===== config.mk =====
export PLATFORM = asap7
export DESIGN_NAME = industrial_pump_monitor
export DESIGN_NICKNAME = d
export VERILOG_FILES = /design/src/rtl/pump_monitor_pkg.sv /design/src/rtl/pump_sensor_filter.sv /design/src/rtl/industrial_pump_monitor.sv
export SDC_FILE = /design/constraint.sdc
export NUM_CORES = 1
export LEC_CHECK = 0
export BUFFER_PORTS_ARGS = -buffer_cell BUFx2_ASAP7_75t_R
export CORE_ASPECT_RATIO = 0.8
export CORE_MARGIN = 1.2
export CORE_UTILIZATION = 45
export CORNER = WC
export CTS_BUF_LIST = BUFx8_ASAP7_75t_R
export DETAILED_ROUTE_END_ITERATION = 6
export PLACE_DENSITY_LB_ADDON = 0.25
export RECOVER_POWER = 100
export SLEW_MARGIN = 10
export SYNTH_ARGS = -nofsm -noshare
export SYNTH_HDL_FRONTEND = slang
export SYNTH_SLANG_ARGS = --single-unit
export TNS_END_PERCENT = 5

===== constraint.sdc =====
# times in ps, capacitances in fF
create_clock -name clk -period 433 [get_ports clk]
set_clock_uncertainty 10 [all_clocks]
set_input_delay 64.95 -clock clk [delete_from_list [all_inputs] [get_ports clk]]
set_output_delay 64.95 -clock clk [all_outputs]
set_load 2 [all_outputs]

===== src/rtl/pump_monitor_pkg.sv =====
// Shared sensor/alarm indices and fault decode for the pump monitor.
package pump_monitor_pkg;

  localparam int SENS_PWR = 0;
  localparam int SENS_PRS = 1;
  localparam int SENS_LVL = 2;
  localparam int SENS_FLW = 3;
  localparam int SENS_TMP = 4;
  localparam int SENS_VIB = 5;

  localparam int ALM_RUN = 0;
  localparam int ALM_PRS = 1;
  localparam int ALM_LVL = 2;
  localparam int ALM_FLW = 3;
  localparam int ALM_TMP = 4;
  localparam int ALM_VIB = 5;

  localparam int DEB_CNT_W = 8;

  // Live fault conditions, indexed by ALM_*; the ALM_RUN slot is always 0.
  function automatic logic [5:0] alarm_decode(input logic [5:0] f);
    logic [5:0] a;
    logic       pwr;
    pwr        = f[SENS_PWR];
    a          = '0;
    a[ALM_PRS] = pwr & ~f[SENS_PRS];
    a[ALM_LVL] = pwr & ~f[SENS_LVL];
    a[ALM_FLW] = pwr & ~f[SENS_FLW];
    a[ALM_TMP] = pwr &  f[SENS_TMP];
    a[ALM_VIB] = pwr &  f[SENS_VIB];
    return a;
  endfunction

endpackage


===== src/rtl/pump_sensor_filter.sv =====
// One sensor bit: 2-flop synchroniser followed by a consecutive-cycle debounce.
module pump_sensor_filter
  import pump_monitor_pkg::*;
#(
  parameter int   DEBOUNCE_CYCLES = 4,
  parameter logic RST_VAL         = 1'b0
) (
  input  logic clk,
  input  logic rst,
  input  logic i_raw,
  output logic o_filt
);

  logic                 r_sync1;
  logic                 r_sync2;
  logic                 r_filt;
  logic [DEB_CNT_W-1:0] r_cnt;

  always_ff @(posedge clk) begin
    if (rst) begin
      r_sync1 <= RST_VAL;
      r_sync2 <= RST_VAL;
      r_filt  <= RST_VAL;
      r_cnt   <= '0;
    end else begin
      r_sync1 <= i_raw;
      r_sync2 <= r_sync1;
      if (r_sync2 != r_filt) begin
        if (r_cnt == DEB_CNT_W'(DEBOUNCE_CYCLES - 1)) begin
          r_filt <= r_sync2;
          r_cnt  <= '0;
        end else begin
          r_cnt <= r_cnt + 1'b1;
        end
      end else begin
        r_cnt <= '0;
      end
    end
  end

  assign o_filt = r_filt;

endmodule


===== src/rtl/industrial_pump_monitor.sv =====
// Pump fault monitor: six filtered sensors decoded into run-OK plus five alarms.
// Define FAULT_LATCH_EN to make alarms sticky until acknowledged with fault_clr.
module industrial_pump_monitor
  import pump_monitor_pkg::*;
#(
  parameter int DEBOUNCE_CYCLES = 4
) (
  input  logic clk,
  input  logic rst,
  input  logic S1,
  input  logic S2,
  input  logic S3,
  input  logic S4,
  input  logic S5,
  input  logic S6,
  input  logic fault_clr,
  output logic A1,
  output logic A2,
  output logic A3,
  output logic A4,
  output logic A5,
  output logic A6
);

  logic [5:0] w_sens;
  logic [5:0] w_filt;
  logic [5:0] w_live;
  logic       w_pwr;
  logic [5:0] r_alm;

  assign w_sens = {S6, S5, S4, S3, S2, S1};

  for (genvar g = 0; g < 6; g++) begin : g_filt
    pump_sensor_filter #(
      .DEBOUNCE_CYCLES(DEBOUNCE_CYCLES),
      .RST_VAL        (1'b0)
    ) u_filt (
      .clk   (clk),
      .rst   (rst),
      .i_raw (w_sens[g]),
      .o_filt(w_filt[g])
    );
  end

  assign w_pwr  = w_filt[SENS_PWR];
  assign w_live = alarm_decode(w_filt);

`ifdef FAULT_LATCH_EN
  logic [5:0] w_latch_nxt;

  // A live condition always wins over an acknowledge in the same cycle.
  assign w_latch_nxt = w_pwr ? (w_live | (r_alm & 6'b111110 & ~{6{fault_clr}})) : '0;

  always_ff @(posedge clk) begin
    if (rst) begin
      r_alm <= '0;
    end else begin
      r_alm <= {w_latch_nxt[5:1], w_pwr & ~|w_latch_nxt};
    end
  end
`else
  logic w_unused_clr;
  assign w_unused_clr = fault_clr;

  always_ff @(posedge clk) begin
    if (rst) begin
      r_alm <= '0;
    end else begin
      r_alm <= {w_live[5:1], w_pwr & ~|w_live};
    end
  end
`endif

  assign A1 = r_alm[ALM_RUN];
  assign A2 = r_alm[ALM_PRS];
  assign A3 = r_alm[ALM_LVL];
  assign A4 = r_alm[ALM_FLW];
  assign A5 = r_alm[ALM_TMP];
  assign A6 = r_alm[ALM_VIB];

endmodule


==> reports/metrics.yaml, run 1 <==
outcome: "finished clean"
ir_worst_vdd_mv: 3.12
max_freq_ghz: 2.95
cts_setup_buffers: 0
period_needed_ps: 339
postSynthNetCount: 296
cap_violations: 0
grt_max_degree: 16
synth_seq_area_share_pct: 48.7
drt_first_pass_iters: 4
io_buffers: 13
cts_num_sinks: 72
finalHoldViolations: 0
antenna_cells: 0
h-tree-depth: 3
setup_viol: 0
synthDominantCellAreaShare_pct: 48.7
die_w_um: 13.3
clockBufferDepth: 2
critPathRequiredTime_ps: 478
cts_buffers: 9
grtUsageTotal_pct: 5.18
leakage_nw: 585
slew_viol_final: 0
rsz0062_at_grt: "false"
critPathKind: "flip-flop to flip-flop"
slew_headroom_pct: 61.0
arrival_ps: 384
syn_area_um2: 43.1
worst_pin_slew_ps: 125
grt-ovfl-total: 0
netlist_instances: 287
area_growth_syn_to_layout_pct: 10.0
root_buffer: "BUFx8"
rows: 31
ant_nets: 0
endpoint_kind: "flip-flop"
worstPathMaxFanout: 7
fin_tns_setup_ps: 0
pin_count: 15
grt_pass1_wl_mm: 1.01
route.detailed.drc: 0
yosys_warnings: 1
power.density_nw_per_um2: 6010
avgSynthCellArea_um2: 0.150
yosys-top-cells-area: "DFFHQNx1 (49%), AND4x1 (9.2%), XOR2x2 (6.7%), OAI21x1 (4.9%), OR3x1 (4.9%)"
cts.hold.buffers_added: 0
start_util_pct: 47.4
synth_cell_type_count: 19
synth_largest_area_cell: "DFFHQNx1"
clk_pin_slew_ps: 23
clk_latency_ps: 76
dieArea_um2: 149
grt_pass1_vias: 2404
routabilityCongestion: 0.512
wirelength_um: 595
placed_cell_area_um2: 45.3
coreArea_um2: 90.8
num-nets-final: 314
hold_path.class: "input pin to flip-flop"
cts_tree: "done"
viasPerCell: 6.88
cts_resized: 0
stdcell_area_um2: 47.4
drive_above_1_share_pct: 25.8
via_count: 2559
startpoint_type: "flip-flop"
drt_iter0_drc: 51
fin_crit_sh_pct: 78.3
dp_hpwl_um: 407
ys_ff_latch: 72
die_y_um: 11.2
wl_per_cell_um: 1.60
## metal layers
metal | part of all wire [%] | vias up | routed length, um | global-route usage, %
M7 | 0 | - | 0 | 0
M3 | 46 | 74 | 274 | 9.04
M6 | 0.50 | 0 | 3 | 0
M4 | 6.2 | 16 | 37 | 2.92
M1 | - | 1072 | - | -
M2 | 45 | 1394 | 266 | 11.6
M5 | 2.2 | 3 | 13 | 1.98
## power breakdown
group	internal, mW	switching, mW
logic	0.00330	0.00300
clock network	0.0648	0.0555
registers	0.157	0.00137
total	0.225	0.0599
## path summary, 6_finish.rpt
kind | from | to | slack (ps) | depth (start not counted)
max | g_filt[4].u_filt.r_cnt[0]$_SDFF_PP0_ | g_filt[4].u_filt.r_cnt[5]$_SDFF_PP0_ | 94 | 3
min | S3 | g_filt[2].u_filt.r_sync1$_SDFF_PP0_ | 8 | 2
max reg2reg | g_filt[4].u_filt.r_cnt[0]$_SDFF_PP0_ | g_filt[4].u_filt.r_cnt[5]$_SDFF_PP0_ | 94 | 3
min reg2reg | g_filt[3].u_filt.r_sync1$_SDFF_PP0_ | g_filt[3].u_filt.r_sync2$_SDFF_PP0_ | 60 | 1
## cell families after synthesis
logic type / Yosys count / synth area share, %
AO/OA/AOI/OAI: 24 / 7.31
XOR/XNOR: 18 / 6.70
buffers and inverters: 20 / 3.04
flip-flops: 72 / 48.7
AND/OR/NAND/NOR: 153 / 34.2
## flip-flops by register name, summed over array words and instances, names as in the netlist
| signal | flops |
|---|---|
| g_filt.u_filt.o_filt | 6 |
| g_filt.u_filt.r_cnt | 48 |
| g_filt.u_filt.r_sync1 | 6 |
| g_filt.u_filt.r_sync2 | 6 |
| r_alm | 6 |
## worst max-delay path, stage by stage (launching register included)
cell and delay, ps:
DFFHQNx1 116, OR5x1 97, XOR2x2 60, AND3x1 35
## through the flow
stage | setup WS (ps) | hold slack, ps | util [%] | total power, mW | cells
CTS | 96.3 | 5.46 | 52.2 | 0.287 | 372
detailed placement | 93.2 | 62.1 | 49.8 | 0.170 | 356
finish | 94.1 | 7.57 | 52.2 | 0.285 | 372
global placement | 96.7 | 61.8 | 49.8 | 0.170 | 356
global route | 86.2 | 3.75 | 52.2 | 0.294 | 372
floorplan | 92.7 | 61.7 | - | 0.169 | 287
## cell usage in the layout (no fill, tap or decap), drive strengths merged
| cell type | n |
|---|---|
| AOI211 | 6 |
| NAND2 | 12 |
| OR5 | 6 |
| AND4 | 42 |
| OR2 | 2 |
| BUF | 27 |
| NOR2 | 14 |
| OAI21 | 18 |
| XOR2 | 18 |
| AND3 | 18 |
| OR3 | 24 |
| NAND3 | 6 |
| AND2 | 23 |
| OR4 | 6 |
| DFFHQN | 72 |
| INV | 16 |
## synth_stat cells
library cell and count:
DFFHQNx1 72, AND4x1 39, OR3x1 24, AND2x2 23, AND3x1 18, OAI21x1 18, XOR2x2 18, NOR2x1 14
NAND2x1 12, INVx1 10, BUFx2 8, AOI211x1 6, NAND3x1 6, OR5x1 6, OR4x1 5, AND4x2 3
BUFx6f 2, OR2x2 2, OR4x2 1
## layout make-up
cell class                 instances  area (um^2)
fill                             444         43.4
sequential                        72         21.0
multi-input combinational        195         20.8
tap                               62         1.81
clock buffer                      10         1.75
timing repair buffer              17         1.24
inverter                          10        0.437
clock inverter                     6        0.408
No activity file was read; power rests on OpenSTA's default activity.
==> run 2, diff against run 1 <==
==> constraint.sdc (replaced) <==
# times in ps, capacitances in fF
create_clock -name clk -period 348 [get_ports clk]
set_clock_uncertainty 10 [all_clocks]
set_input_delay 52.2 -clock clk [delete_from_list [all_inputs] [get_ports clk]]
set_output_delay 52.2 -clock clk [all_outputs]
set_load 2 [all_outputs]
==> run 2 against run 1 <==
  * Sequential power rose by 24%
  * Hold slack got worse by 5.7 ps
  * Via count rose by 4.8%
  * Utilization rose by 2.8 points
  * Die area did not move
  * Design area rose by 5.4%
  * First-iteration DRC count rose by 41%
  * Clock-buffer cell count fell by 1
  * Largest cell class unchanged
  * Wire length rose by 4.9%
  * Maximum frequency rose by 3.7%
==> reports/metrics.yaml, run 2 (synthesized netlist as in run 1, its figures left out) <==
endpoint_kind: "flip-flop"
outcome: "finished clean"
reg2reg_from: "g_filt[4].u_filt.r_cnt[0]$_SDFF_PP0_"
r2r_slack_ps: 21  # -73 ps
fin_crit_sh_pct: 93.9  # +16 points
h-tree-depth: 3  # unchanged
regMostFlops: "g_filt.u_filt.r_cnt"
worstPathMaxFanout: 6  # -1
layout_commonest_cell: "DFFHQNx1"
grt-ovfl-total: 0  # unchanged
via_count: 2681  # +4.8%
cts_tree: "done"
grt_pass1_wl_mm: 1.10  # +8.8%
die_y_um: 11.2  # unchanged
setup_viol: 0  # unchanged
finalHoldViolations: 0  # unchanged
leakage_nw: 636  # +8.6%
grt.m2_usage_pct: 12.5  # +0.91 points
pin_count: 15  # unchanged
clk_pin_slew_ps: 23  # about the same
dieArea_um2: 149  # unchanged
multi_input_area_um2: 20.8  # unchanged
grt_util_m4_pct: 3.05  # +0.13 points
die_w_um: 13.3  # unchanged
grtUsageTotal_pct: 5.62  # +0.44 points
critPathRequiredTime_ps: 396  # -82 ps
area_growth_syn_to_layout_pct: 16.0
antenna_cells: 0  # unchanged
power_switching_share_pct: 21.5  # +0.46 points
p_sw_mw: 0.0750  # +25%
drive_above_1_share_pct: 33.5  # +7.7 points
drt_iter0_drc: 72  # +41%
wl_per_cell_um: 1.53  # -4.4%
critPathKind: "flip-flop to flip-flop"
grt_max_degree: 13  # -3
largest_reg_flops: 48  # unchanged
fillCellCount: 444  # unchanged
rsz0062_at_grt: "false"
routabilityCongestion: 0.518  # +1.2%
wirelength_um: 624  # +4.9%
power.density_nw_per_um2: 6990  # +16%
dp_hpwl_um: 441  # +8.2%
ir_worst_vdd_mv: 3.22  # +3.3%
reg2reg_depth: 3  # unchanged
num-nets-final: 351  # +12%
seqPwrFrac_pct: 56.2  # +0.7 points
io_buffers: 13  # unchanged
coreArea_um2: 90.8  # unchanged
period_needed_ps: 327  # -12.2 ps
cts_resized: 0  # unchanged
start_util_pct: 47.4  # unchanged
fin_ws_ps: 21.3  # -72.8 ps
min_from: "rst"
arrival_ps: 375  # -9 ps
hold_path.class: "input pin to flip-flop"
drt_first_pass_iters: 4  # unchanged
slew_headroom_pct: 64.3  # +3.4 points
use_m3_pct: 10.4  # +1.3 points
p_int_mw: 0.274  # +22%
route.detailed.drc: 0  # unchanged
grt.busiest_layer: "M2"
cap_violations: 0  # unchanged
pwr-share-comb_pct: 2.8  # +0.5 points
grt_pass1_vias: 2541  # +5.7%
hold_end: "g_filt[5].u_filt.o_filt$_SDFFE_PP0P_"
place_ws_ps: 17.3  # -76.0 ps
worst_pin_slew_ps: 114  # -10.7 ps
fin_tns_setup_ps: 0  # unchanged
clockBufferDepth: 2  # unchanged
seq_area_um2: 21.0  # unchanged
viasPerCell: 6.57  # -4.5%
slew_viol_final: 0  # unchanged
rows: 31  # unchanged
startpoint_type: "flip-flop"
whs_path_depth: 2  # unchanged
finalPower_mw: 0.349  # +22%
startpoint: "g_filt[4].u_filt.r_cnt[0]$_SDFF_PP0_"
crit-reg2reg-capture: "g_filt[4].u_filt.r_cnt[5]$_SDFF_PP0_"
ant_nets: 0  # unchanged
max_freq_ghz: 3.06  # +3.7%
cts_num_sinks: 72  # unchanged
clk_latency_ps: 76  # about the same
power_frac_clock_pct: 40.9  # -1.3 points
cts_buffers: 9  # unchanged
root_buffer: "BUFx8"
layout_common_cells: "DFFHQNx1 (72), BUFx2 (54), AND4x1 (39)"
[run 2: changes by cell type in the layout (fill, tap and decap cells not counted)]
| cell | previous run | this run |
|---|---|---|
| INVx5 | 0 | 1 |
| BUFx8 | 10 | 9 |
| BUFx2 | 17 | 54 |
| INVx3 | 2 | 1 |
[run 2: timing repair]
action	4_1_cts	5_1_grt
setup buffers	0	0
hold endpoints to repair	6	0
hold buffers	6	0
[run 2: critical path, cell delays in order (launching register included)]
cell and delay, ps:
DFFHQNx1 108, OR5x1 93, XOR2x2 60, AND3x1 38
[run 2: final cells by class]
cell class	instances	share of cell area, %
sequential	72	42.0
multi-input combinational	195	41.6
timing repair buffer	54	7.88
tap	62	3.62
clock buffer	9	3.15
clock inverter	6	0.875
inverter	10	0.875
[run 2: metal layers]
metal	share of wire (%)	wire length, um
M7	0	0
M6	0	0
M5	1.6	10
M4	5.9	37
M3	46	288
M2	46	287
[run 2: power groups by stage]
stage	clock [mW]	combinational (mW)	sequential [mW]
after floorplan	0	0.00769	0.202
after global placement	0	0.00903	0.203
after detailed placement	0	0.00905	0.203
after CTS	0.145	0.00996	0.196
after global routing	0.151	0.0105	0.196
final	0.143	0.00990	0.196
[run 2: how the worst max path moves through the flow]
stage                                                      end  slack (ps)  cells past startpoint
after floorplan           g_filt[2].u_filt.r_cnt[5]$_SDFF_PP0_           8                      5
after global placement    g_filt[4].u_filt.r_cnt[5]$_SDFF_PP0_          24                      3
after detailed placement  g_filt[4].u_filt.r_cnt[5]$_SDFF_PP0_          17                      3
after CTS                 g_filt[4].u_filt.r_cnt[5]$_SDFF_PP0_          21                      3
after global routing      g_filt[4].u_filt.r_cnt[5]$_SDFF_PP0_           9                      3
final                     g_filt[4].u_filt.r_cnt[5]$_SDFF_PP0_          21                      3
[run 2: per-stage QoR]
| step | area, um^2 | hold slack, ps | instances | utilization [%] |
|---|---|---|---|---|
| after detailed placement | 47.5 | 62.2 | 387 | 52.3 |
| final | 50.0 | 1.85 | 408 | 55.0 |
| after floorplan | 43.1 | 51.8 | 287 | - |
| after global routing | 50.0 | 1.50 | 408 | 55.0 |
| after CTS | 50.0 | 0.753 | 408 | 55.0 |
| after global placement | 47.5 | 61.7 | 387 | 52.3 |
